$ cat src/rtl/idex_stage.sv
// ============================================================================
// Module   : idex_stage
// Brief    : ID/EX pipeline register with load-use hazard detection.
//            Detection and bubble-on-stall are built only when
//            LOAD_USE_DETECT_EN is defined; otherwise stall is tied low.
// Revision : 1.0
// ============================================================================
`default_nettype none

module idex_stage #(
    parameter int DATA_W = 32,
    parameter int REG_W  = 5
) (
    input  logic              clk,
    input  logic              rst,
    input  logic              flush,

    input  logic [REG_W-1:0]  ID_regRs,
    input  logic [REG_W-1:0]  ID_regRt,
    input  logic [REG_W-1:0]  ID_regRd,
    input  logic [DATA_W-1:0] ID_readData1,
    input  logic [DATA_W-1:0] ID_readData2,
    input  logic [DATA_W-1:0] ID_signExt,
    input  logic              ID_regWrite,
    input  logic              ID_memRead,
    input  logic              ID_memWrite,
    input  logic              ID_memToReg,
    input  logic              ID_aluSrc,
    input  logic              ID_regDst,
    input  logic [3:0]        ID_aluCtrl,

    output logic [REG_W-1:0]  IDEX_regRs,
    output logic [REG_W-1:0]  IDEX_regRt,
    output logic [REG_W-1:0]  IDEX_regRd,
    output logic [DATA_W-1:0] IDEX_readData1,
    output logic [DATA_W-1:0] IDEX_readData2,
    output logic [DATA_W-1:0] IDEX_signExt,
    output logic              IDEX_regWrite,
    output logic              IDEX_memRead,
    output logic              IDEX_memWrite,
    output logic              IDEX_memToReg,
    output logic              IDEX_aluSrc,
    output logic              IDEX_regDst,
    output logic [3:0]        IDEX_aluCtrl,
    output logic              IDEX_valid,
    output logic              stall
);

    localparam logic [REG_W-1:0] c_REG_ZERO = '0;

    logic [REG_W-1:0]  r_regRs;
    logic [REG_W-1:0]  r_regRt;
    logic [REG_W-1:0]  r_regRd;
    logic [DATA_W-1:0] r_readData1;
    logic [DATA_W-1:0] r_readData2;
    logic [DATA_W-1:0] r_signExt;
    logic              r_regWrite;
    logic              r_memRead;
    logic              r_memWrite;
    logic              r_memToReg;
    logic              r_aluSrc;
    logic              r_regDst;
    logic [3:0]        r_aluCtrl;
    logic              r_valid;

    logic              w_stall;
    logic              w_bubble;

`ifdef LOAD_USE_DETECT_EN
    logic              w_hazard;

    // A load into $0 produces nothing worth waiting for, so it never stalls.
    assign w_hazard = r_memRead
                    & (r_regRt != c_REG_ZERO)
                    & ((r_regRt == ID_regRs) | (r_regRt == ID_regRt));
    assign w_stall  = w_hazard & ~flush;
`else
    assign w_stall  = 1'b0;
`endif

    assign w_bubble = flush | w_stall;

    always_ff @(posedge clk or posedge rst) begin
        if (rst) begin
            r_regRs     <= c_REG_ZERO;
            r_regRt     <= c_REG_ZERO;
            r_regRd     <= c_REG_ZERO;
            r_readData1 <= '0;
            r_readData2 <= '0;
            r_signExt   <= '0;
            r_regWrite  <= 1'b0;
            r_memRead   <= 1'b0;
            r_memWrite  <= 1'b0;
            r_memToReg  <= 1'b0;
            r_aluSrc    <= 1'b0;
            r_regDst    <= 1'b0;
            r_aluCtrl   <= 4'd0;
            r_valid     <= 1'b0;
        end else if (w_bubble) begin
            // Zeroed specifiers keep the forwarding unit from matching a bubble.
            r_regRs     <= c_REG_ZERO;
            r_regRt     <= c_REG_ZERO;
            r_regRd     <= c_REG_ZERO;
            r_readData1 <= '0;
            r_readData2 <= '0;
            r_signExt   <= '0;
            r_regWrite  <= 1'b0;
            r_memRead   <= 1'b0;
            r_memWrite  <= 1'b0;
            r_memToReg  <= 1'b0;
            r_aluSrc    <= 1'b0;
            r_regDst    <= 1'b0;
            r_aluCtrl   <= 4'd0;
            r_valid     <= 1'b0;
        end else begin
            r_regRs     <= ID_regRs;
            r_regRt     <= ID_regRt;
            r_regRd     <= ID_regRd;
            r_readData1 <= ID_readData1;
            r_readData2 <= ID_readData2;
            r_signExt   <= ID_signExt;
            r_regWrite  <= ID_regWrite;
            r_memRead   <= ID_memRead;
            r_memWrite  <= ID_memWrite;
            r_memToReg  <= ID_memToReg;
            r_aluSrc    <= ID_aluSrc;
            r_regDst    <= ID_regDst;
            r_aluCtrl   <= ID_aluCtrl;
            r_valid     <= 1'b1;
        end
    end

    assign IDEX_regRs     = r_regRs;
    assign IDEX_regRt     = r_regRt;
    assign IDEX_regRd     = r_regRd;
    assign IDEX_readData1 = r_readData1;
    assign IDEX_readData2 = r_readData2;
    assign IDEX_signExt   = r_signExt;
    assign IDEX_regWrite  = r_regWrite;
    assign IDEX_memRead   = r_memRead;
    assign IDEX_memWrite  = r_memWrite;
    assign IDEX_memToReg  = r_memToReg;
    assign IDEX_aluSrc    = r_aluSrc;
    assign IDEX_regDst    = r_regDst;
    assign IDEX_aluCtrl   = r_aluCtrl;
    assign IDEX_valid     = r_valid;
    assign stall          = w_stall;

endmodule

`default_nettype wire

$ cat config.mk
export PLATFORM = asap7
export DESIGN_NAME = idex_stage
export DESIGN_NICKNAME = d
export VERILOG_FILES = /design/src/rtl/idex_stage.sv
export SDC_FILE = /design/constraint.sdc
export NUM_CORES = 1
export LEC_CHECK = 0
export BUFFER_PORTS_ARGS = -buffer_cell BUFx3_ASAP7_75t_R
export CORE_MARGIN = 1
export CORE_UTILIZATION = 25
export CORNER = WC
export DETAILED_ROUTE_END_ITERATION = 10
export PLACE_DENSITY_LB_ADDON = 0.25
export SLEW_MARGIN = 20
export SYNTH_ARGS = -nofsm -noshare
export SYNTH_HDL_FRONTEND = slang
export SYNTH_SLANG_ARGS = --single-unit
$ cat constraint.sdc
# times in ps, capacitances in fF
create_clock -name clk -period 550 [get_ports clk]
set_input_delay 27.5 -clock clk [delete_from_list [all_inputs] [get_ports clk]]
set_output_delay 27.5 -clock clk [all_outputs]
set_load 10 [all_outputs]
## Word-level counts from Yosys, hierarchy flattened

Index checks and enable logic that the tools add are counted.
W data, S select, Z words.

- Bits in registers: 122
- Input port bits: 124
- Output and inout port bits: 123
- Word-level logic and storage cells: 28

- Mux-type cells: 14

Operator list:

| cell | number |
|---|---|
| $mux W32 | 3 |
| $mux W5 | 3 |
| $mux W1 | 7 |
| $mux W4 | 1 |

## Depth between registers and ports, before layout

Gate-level depths: netlist (run 1).

- Word-level depth: 1
- Mapped depth: 4
- Depth with buffers taken out: 2

## Worst setup path before layout (run 1)

Ideal clock, no wire load.

- Path kind: reg2out
- Start: register r_aluCtrl[0], in the netlist IDEX_aluCtrl[0]
- End: output port IDEX_aluCtrl[0]
- Arrival: 156.4 ps
- Data required time: 522.5 ps
- Setup slack: 366.1 ps
- Stages on the path, launching flop included: 2
- Path buffers: 0
- Path through: DFFASRHQNx1 INVx1

RTL lines:

| what | line | RTL |
|---|---|---|
| start: declaration | 63 | `logic [3:0] r_aluCtrl;` |
| start signal: assignment | 128 | `r_aluCtrl <= ID_aluCtrl;` |
| end: declaration | 44 | `output logic [3:0] IDEX_aluCtrl,` |

No word-level cell between the ends.

## Worst setup path in the final report (run 1)

- Start: register r_readData1[17], in the netlist IDEX_readData1[17]
- End: output port IDEX_readData1[17]

RTL lines:

| what | line | RTL |
|---|---|---|
| start: declaration | 54 | `logic [DATA_W-1:0] r_readData1;` |
| start signal: assignment | 119 | `r_readData1 <= ID_readData1;` |
| end: declaration | 35 | `output logic [DATA_W-1:0] IDEX_readData1,` |

No word-level cell between the ends.

==> metrics.txt, run 1 <==
wire length of the first global-routing pass=between 2000 and 3000 µm; clock period minus worst slack=about 310 ps; total setup violations reported at the end of the flow=0; starting utilization of the core area=0.255; maximum count of clock buffers along a single path=2; final number of max-transition violations=0; final net count=roughly 1,300; switching power summed over all nets=170 µW; diode count=0; TritonCTS clock tree=built; fin util=0.482; total wirelength of the detailed-routed design=1840 µm; clock input transition at the sequential cells of the worst setup and hold paths=about 23 ps; Chip Width=about 19 µm; area of the core=274 µm²; Pleak=roughly 1600 nW; count of buffers inserted at the top-level ports=245; Seq/Total Area, Yosys=0.663; worst path buffer plus inverter count=2; RSZ-0062 raised after global routing=no; Max Fclk=3.19 GHz; smallest hold slack=6.75 ps; post-CTS sizing=0; top-level I/O count=about 250; largest vdd supply drop=2280 µV; Critical Path RT=523 ps; fill count=around 1,400; placement-stage worst setup slack=between 200 and 250 ps; max cap viols=0; type of element capturing the critical path=output port; outcome=finished clean; part of the total power dissipated in sequential elements=0.296; commonest non-fill, non-tap cell in the layout=BUFx2; vertical extent of the die=18.7 µm; class of the tightest hold or removal check=input pin to flip-flop; combinational share of power=0.282; leading cell types in the layout, fill and taps excluded=398 x BUFx2, 246 x BUFx3, 122 x DFFASRHQNx1, 122 x TIEHIx1, 122 x INVx1; TritonCTS buffer count=17; slack of the critical path=around 240 ps; CTS root buf=BUFx4; CTS H-Tree Depth=4; number of synthesized register bits=122; ordered cell list for the critical path=INVx1 -> BUFx3; maximum number of pins on one net before global-route repair=72; tightest slew margin relative to the limit=0.381; Final Hold Vio Count=0; post-synthesis instance total=~380; instance area at placement=98.0 µm²; startpoint kind of the worst setup timing path=flip-flop; Final GP Congestion=~0.52; share of total power in the clock network=0.421; First-pass DRT Iterations=3; Detail Route Antenna Nets=0; total power density per cell area=approximately 4000 nW/µm²; Worst path slowest cell=DFFASRHQNx1; via count of the first global-routing pass=roughly 5,100; internal power=about 360 µW; Distinct cells, synth=9; HPWL reported at the end of detailed placement=between 1000 and 1500 µm; area growth from synthesis to final layout=89.4%; Yosys Warn Count=1; Layout Cell Area excl Fill=132 µm²; largest fanout on the critical path=1; routed vias/inst=~4.7; combined global-route utilization of all metal layers=0.0589; DR vias=approximately 6,000; DRC violations left=0; Worst path max stage delay=around 90 ps; type of the worst setup path=flip-flop to output port; transition time at the pin with the least slew margin=between 150 and 200 ps; share of total power consumed by net switching=0.318; number of rows created at floorplan=roughly 60; post-synthesis average cell area=~0.18 µm²; wire per inst=1.43 µm; final worst path period share=0.570; TNS Setup=0 ps; starting DRC count in detailed routing=53; Top delay family on crit path=flip-flops; overall die area=between 300 and 400 µm²; GRT Residual Overflow=0; count of clock tree sinks=approximately 120; share of cells above drive strength 1=0.686; endpoint arrival time on the critical path=around 290 ps; Post-Syn Area=69.7 µm²
==> sequential cells by signal (all words and copies together), names as in the netlist <==
register        count
IDEX_memRead        1
IDEX_regRt          5
IDEX_memToReg       1
IDEX_readData1     32
IDEX_regWrite       1
IDEX_valid          1
IDEX_aluCtrl        4
IDEX_regDst         1
IDEX_aluSrc         1
IDEX_memWrite       1
IDEX_regRs          5
IDEX_readData2     32
IDEX_regRd          5
IDEX_signExt       32
==> worst min-delay path: stages <==
cell and delay [ps]:
BUFx2 23, BUFx3 24, BUFx2 25, AND2x2 27, BUFx2 27
==> power by group through the flow <==
stage | clock (mW) | combinational (mW) | sequential, mW
detailed placement | 0 | 0.113 | 0.161
CTS | 0.230 | 0.130 | 0.158
global route | 0.236 | 0.156 | 0.159
global placement | 0 | 0.113 | 0.161
finish | 0.225 | 0.151 | 0.158
floorplan | 0 | 0.0788 | 0.161
==> synth_stat cells <==
| library cell | number | area share |
|---|---|---|
| DFFASRHQNx1 | 122 | 0.66 |
| TIELOx1 | 1 | 0.00063 |
| INVx1 | 123 | 0.077 |
| INVx4 | 1 | 0.0013 |
| TIEHIx1 | 1 | 0.00063 |
| BUFx12f | 9 | 0.034 |
| BUFx2 | 5 | 0.0052 |
| AND2x4 | 79 | 0.17 |
| AND2x2 | 42 | 0.053 |
==> cells by family after synthesis <==
| family | after synthesis | synth area share |
|---|---|---|
| buffers and inverters | 138 | 0.118 |
| and+or+nand+nor | 121 | 0.218 |
| DFF | 122 | 0.663 |
| other | 2 | 0.00125 |
==> path summary, 6_finish.rpt <==
kind | start | end | slack, ps | cells past startpoint
worst max-delay path | IDEX_readData1[17] | IDEX_readData1[17] | 237 | 2
max in group asynchronous | rst | IDEX_regRt[0] | 381 | 5
min in group asynchronous | rst | IDEX_signExt[23] | 10 | 4
worst min-delay path | ID_regRt[4] | IDEX_regRt[4] | 7 | 5
==> per-stage QoR <==
step | power (mW) | instances
after global routing | 0.551 | 1290
after detailed placement | 0.274 | 862
after global placement | 0.274 | 862
final | 0.534 | 1290
after floorplan | 0.240 | 504
after CTS | 0.518 | 1074
==> area by class of cell <==
class	instances	area [µm²]	share of cell area
repair buffers	646	50.9	0.386
clock buffers	24	4.51	0.0341
inverters	124	5.54	0.0420
tie cells	123	5.38	0.0407
clock inverters	8	0.671	0.00508
multi-input cells	121	15.2	0.115
well taps	122	3.56	0.0269
flip-flops and latches	122	46.2	0.350
==> layer usage <==
layer	vias up	wire length, µm	track usage
M2	3062	594	0.108
M1	2441	-	-
M5	0	100	0.0282
M7	-	0	0
M6	0	0	0
M3	395	887	0.111
M4	127	258	0.0460
==> what timing repair did <==
item | CTS | global route
hold buffers | 180 | 216
setup buffers | 0 | 0
hold endpoints to repair | 190 | 155
setup endpoints to repair | 0 | 0
Power figures use the tool's default switching activity.
==> run 2, diff against run 1 <==
--- a/config.mk
+++ b/config.mk
@@ -5,6 +5,7 @@
 export SDC_FILE = /design/constraint.sdc
 export NUM_CORES = 1
 export LEC_CHECK = 0
+export ABC_AREA = 1
 export BUFFER_PORTS_ARGS = -buffer_cell BUFx3_ASAP7_75t_R
 export CORE_MARGIN = 1
 export CORE_UTILIZATION = 25
==> constraint.sdc (replaced) <==
# times in ps, capacitances in fF
create_clock -name clk -period 265 [get_ports clk]
set_input_delay 13.25 -clock clk [delete_from_list [all_inputs] [get_ports clk]]
set_output_delay 13.25 -clock clk [all_outputs]
set_load 10 [all_outputs]
==> metrics.txt, run 2 <==
leading cell types in the layout, fill and taps excluded=465 x BUFx2, 243 x INVx1, 131 x BUFx6f, 129 x BUFx3; list of most frequent post-synthesis cells=244 x INVx1, 122 x DFFASRHQNx1, 79 x NOR2x2, 42 x NOR2x1, 9 x BUFx12f; Yosys Warn Count=1; Post-Syn Area=roughly 75 µm²; TritonCTS clock tree=built; fin util=0.514; Max Fclk=3.45 GHz; total placed cells including tap cells=between 1,000 and 1,500; commonest non-fill, non-tap cell in the layout=BUFx2; Final GP Congestion=roughly 0.53; wire length of the first global-routing pass=roughly 2900 µm; TNS Setup=-2229 ps; fill count=around 1,400; area of the core=294 µm²; final worst path period share=1.09; Distinct cells, synth=11; TritonCTS buffer count=17; final number of max-transition violations=0; starting DRC count in detailed routing=72; max cap viols=0; largest vdd supply drop=between 3000 and 4000 µV; number of post-CTS setup repair buffers=0; Async SR Flop Fraction=1.00; post-synthesis instance total=just over 500; Main synth FF type=DFFASRHQNx1; starting utilization of the core area=0.256; Post-Layout Cell Count=1,491; smallest hold slack=-82.4 ps; clock period minus worst slack=290 ps; final net count=between 1,000 and 1,500; number of synthesized register bits=around 120; Final Hold Vio Count=about 130; placement-stage worst setup slack=66.6 ps; fraction of post-synthesis cell area in the top cell type by area=0.615; diode count=0; tightest slew margin relative to the limit=0.304; RSZ-0062 raised after global routing=yes; wire per inst=about 1.4 µm; area growth from synthesis to final layout=101%; post-synthesis adder-cell area fraction=0; clock input transition at the sequential cells of the worst setup and hold paths=between 20 and 25 ps; First-pass DRT Iterations=4; post-synthesis share of cell area spent on xor and xnor gates=0; overall die area=374 µm²; share of cells above drive strength 1=0.612; share of total power in the clock network=0.413; internal power=between 800 and 900 µW; share of synthesized cell area in and, or, nand and nor gates=0.202; outcome=finished with violations; slack of the critical path=-24.6 ps; type of element capturing the critical path=output port; largest cells by area after synthesis=DFFASRHQNx1 62%, NOR2x2 15%, INVx1 14%; failing checks=hold timing, setup timing; DR vias=around 6,800; launching element of the worst setup path=IDEX_memRead; CTS root buf=BUFx4; GRT Residual Overflow=0; largest fanout on the critical path=1; class of the tightest hold or removal check=input pin to flip-flop; count of clock tree sinks=between 100 and 150; total power density per cell area=about 7800 nW/µm²; Chip Width=between 15 and 20 µm; top-level I/O count=roughly 250; main combinational cell family by area after synthesis=simple AND/OR/NAND/NOR gates; maximum count of clock buffers along a single path=2; HPWL reported at the end of detailed placement=about 1300 µm; transition time at the pin with the least slew margin=roughly 220 ps; DRC violations left=0; count of buffers inserted at the top-level ports=about 250; routed vias/inst=4.54; endpoint arrival time on the critical path=~280 ps; share of total power consumed by net switching=0.315; Seq/Total Area, Yosys=0.615; number of rows created at floorplan=63; Pleak=around 1900 nW; CTS H-Tree Depth=4; maximum number of pins on one net before global-route repair=39; via count of the first global-routing pass=~6,000; switching power summed over all nets=between 300 and 400 µW; total setup violations reported at the end of the flow=122; total wirelength of the detailed-routed design=slightly above 2000 µm; vertical extent of the die=19.3 µm; compound-gate portion of the synthesized area=0; combined global-route utilization of all metal layers=0.0634; top cell type by total area after synthesis=DFFASRHQNx1; post-synthesis average cell area=about 0.15 µm²; Critical Path RT=approximately 250 ps; most used standard cell by instance count after synthesis=INVx1; startpoint kind of the worst setup timing path=flip-flop; type of the worst setup path=flip-flop to output port; Worst Min Path Start=ID_readData2[1]; combinational share of power=0.308; part of the total power dissipated in sequential elements=0.279; Detail Route Antenna Nets=0
run 2: cell types whose count changed in the layout (fill, tap and decap cells not counted), sizes merged:
cell / change
BUF: +81
INV: +116
NOR2: +121
AND2: -121
run 2: repair_timing:
item                                    CTS  global route
endpoints found under the setup margin  122           122
gates resized for setup                 244             0
hold endpoints to repair                244           184
cloned                                    0             0
hold buffers                            207           252
run 2: power groups by stage:
stage / Clock, mW / Sequential [mW] / Combinational, mW
2_1_floorplan: 0 / 0.334 / 0.172
3_3_place_gp: 0 / 0.334 / 0.246
3_5_place_dp: 0 / 0.334 / 0.246
4_1_cts: 0.495 / 0.328 / 0.313
5_1_grt: 0.512 / 0.329 / 0.378
6_report: 0.486 / 0.328 / 0.363
run 2: worst max-delay path, cell delays in order (launching register included):
cell and delay [ps]:
DFFASRHQNx1 90, INVx1 24, BUFx6f 37
run 2: cell families after synthesis:
| logic type | count (synthesis) |
|---|---|
| buffers and inverters | 260 |
| flip-flops | 122 |
| other | 2 |
| AND/OR/NAND/NOR | 121 |
run 2: final timing paths:
kind / to / cells past startpoint
setup / recovery: IDEX_memRead / 2
hold / removal: IDEX_readData2[1] / 3
max in group asynchronous: IDEX_readData2[2] / 5
min in group asynchronous: IDEX_signExt[23] / 5
run 2: metal layers:
layer / GRT usage / share of wire / vias up / wire length [µm]
M1: - / - / 2836 / -
M2: 0.118 / 0.33 / 3450 / 660
M3: 0.120 / 0.48 / 359 / 983
M4: 0.0505 / 0.14 / 120 / 282
M5: 0.0255 / 0.050 / 0 / 101
M6: 0 / 0 / 0 / 0
M7: 0 / 0 / - / 0
run 2: area by class of cell:
| type | count | area [µm²] | area share |
|---|---|---|---|
| Timing Repair Buffer | 723 | 64.3 | 0.426 |
| Multi-Input combinational cell | 121 | 15.2 | 0.101 |
| Sequential cell | 122 | 46.2 | 0.306 |
| Inverter | 245 | 10.8 | 0.0715 |
| Clock inverter | 3 | 0.233 | 0.00155 |
| Tie cell | 123 | 5.38 | 0.0356 |
| Tap cell | 126 | 3.67 | 0.0243 |
| Clock buffer | 28 | 5.16 | 0.0342 |
run 2: through the flow:
stage	power [mW]	area (µm²)
floorplan	0.506	80.5
detailed placement	0.581	105
global placement	0.580	105
finish	1.18	151
global route	1.22	151
CTS	1.14	133
==> run 3, diff against run 2 <==
--- a/config.mk
+++ b/config.mk
@@ -8,7 +8,7 @@
 export ABC_AREA = 1
 export BUFFER_PORTS_ARGS = -buffer_cell BUFx3_ASAP7_75t_R
 export CORE_MARGIN = 1
-export CORE_UTILIZATION = 25
+export CORE_UTILIZATION = 45
 export CORNER = WC
 export DETAILED_ROUTE_END_ITERATION = 10
 export PLACE_DENSITY_LB_ADDON = 0.25
==> constraint.sdc (replaced) <==
# times in ps, capacitances in fF
create_clock -name clk -period 265 [get_ports clk]
set_input_delay 13.25 -clock clk [delete_from_list [all_inputs] [get_ports clk]]
set_output_delay 13.25 -clock clk [all_outputs]
set_load 2 [all_outputs]
==> metrics.txt, run 3 (same netlist as run 2, synthesis figures left out) <==
tightest slew margin relative to the limit=0.536; final number of max-transition violations=0; GRT Residual Overflow=0; total power density per cell area=approximately 7400 nW/µm²; TNS Setup=-954 ps; Final GP Congestion=approximately 0.57; leading cell types in the layout, fill and taps excluded=450 x BUFx2, 250 x BUFx3, 243 x INVx1, 122 x DFFASRHQNx1, 122 x TIEHIx1; endpoint arrival time on the critical path=273 ps; Final Hold Vio Count=39; total wirelength of the detailed-routed design=2540 µm; Critical Path RT=252 ps; area growth from synthesis to final layout=88.8%; First-pass DRT Iterations=4; smallest hold slack=-82.7 ps; clock period minus worst slack=286 ps; commonest non-fill, non-tap cell in the layout=BUFx2; via count of the first global-routing pass=between 5,000 and 6,000; combined global-route utilization of all metal layers=0.105; routed vias/inst=5.11; total setup violations reported at the end of the flow=122; largest fanout on the critical path=1; final worst path period share=1.08; top-level I/O count=about 250; share of cells above drive strength 1=0.609; startpoint kind of the worst setup timing path=flip-flop; internal power=about 740 µW; footprint of the flip-flops and latches=between 40 and 50 µm²; slack of the critical path=-21.4 ps; maximum number of pins on one net before global-route repair=slightly below 50; TritonCTS clock tree=built; count of clock tree sinks=~120; fill count=between 500 and 600; Pleak=roughly 1600 nW; Detail Route Antenna Nets=0; Chip Width=around 15 µm; area used by multi-input combinational logic=15.2 µm²; maximum count of clock buffers along a single path=2; DRC violations left=0; CTS H-Tree Depth=4; area of the core=between 150 and 200 µm²; hold-critical path depth=3; CTS root buf=BUFx4; final net count=about 1,500; wire length the detailed router placed on M2=a little over 700 µm; fin util=0.871; class of the tightest hold or removal check=input pin to flip-flop; routed wl M3=between 1000 and 1500 µm; overall die area=223 µm²; largest vdd supply drop=about 4300 µV; Worst Min Path Start=ID_signExt[12]; outcome=finished with violations; combinational share of power=0.254; type of element capturing the critical path=output port; HPWL reported at the end of detailed placement=between 1000 and 1500 µm; starting DRC count in detailed routing=89; max cap viols=0; DR vias=approximately 7,400; wire per inst=1.75 µm; share of total power in the clock network=0.434; transition time at the pin with the least slew margin=149 ps; vertical extent of the die=14.9 µm; M4 layer wire length in the routed design=between 300 and 400 µm; starting utilization of the core area=0.461; failing checks=hold timing, setup timing; share of total power consumed by net switching=0.295; top routing layer in use=M5; number of rows created at floorplan=47; Total Power=between 1 and 1.5 mW; hold worst-path end=IDEX_signExt[12]; count of buffers inserted at the top-level ports=~250; TritonCTS buffer count=17; type of the worst setup path=flip-flop to output port; RSZ-0062 raised after global routing=yes; wire length of the first global-routing pass=2900 µm; diode count=0; Max Fclk=between 3 and 4 GHz; post-CTS sizing=0; part of the total power dissipated in sequential elements=0.312; switching power summed over all nets=around 310 µW; clock input transition at the sequential cells of the worst setup and hold paths=around 24 ps
run 3: through the flow:
| stage | cell area, µm² | worst slack (ps) | std cells |
|---|---|---|---|
| after global placement | 104 | 61.5 | 969 |
| after floorplan | 80.5 | 77.6 | 626 |
| after global routing | 142 | -33.4 | 1449 |
| final | 142 | -21.4 | 1449 |
| after CTS | 124 | -15.0 | 1205 |
| after detailed placement | 104 | 62.3 | 969 |
run 3: how the worst max path moves through the flow:
stage	start	end	slack, ps	depth (start not counted)
2_1_floorplan	rst	IDEX_aluCtrl[0]	78	1
3_3_place_gp	flush	IDEX_readData1[27]	61	3
3_5_place_dp	flush	IDEX_readData2[31]	62	3
4_1_cts	IDEX_readData2[12]	IDEX_readData2[12]	-15	2
5_1_grt	IDEX_readData1[3]	IDEX_readData1[3]	-33	2
6_report	IDEX_readData1[3]	IDEX_readData1[3]	-21	2
run 3: worst max-delay path: stages, from the launching register on:
cell and delay [ps]:
DFFASRHQNx1 96, INVx1 22, BUFx3 31
run 3: what timing repair did:
action                                  4_1_cts  5_1_grt
endpoints found under the setup margin      122      122
hold buffers                                204      244
setup buffers                                 0        0
hold endpoints to repair                    237      177
run 3: metal layers:
layer  vias up  GRT usage
M4         144     0.0665
M7           -          0
M2        3855      0.196
M3         597      0.205
M6           0          0
M1        2815          -
M5           0     0.0500
run 3: power groups by stage:
stage	Combinational (mW)	Clock, mW	Sequential, mW
2_1_floorplan	0.0981	0	0.334
3_3_place_gp	0.169	0	0.334
3_5_place_dp	0.170	0	0.334
4_1_cts	0.209	0.454	0.328
5_1_grt	0.279	0.474	0.330
6_report	0.268	0.459	0.329
run 3: cell type report:
cell class              count  area share
well taps                  94      0.0193
flip-flops and latches    122       0.326
clock buffers              23      0.0308
repair buffers            712       0.398
multi-input cells         121       0.107
inverters                 245      0.0760
tie cells                 123      0.0379
clock inverters             9     0.00513
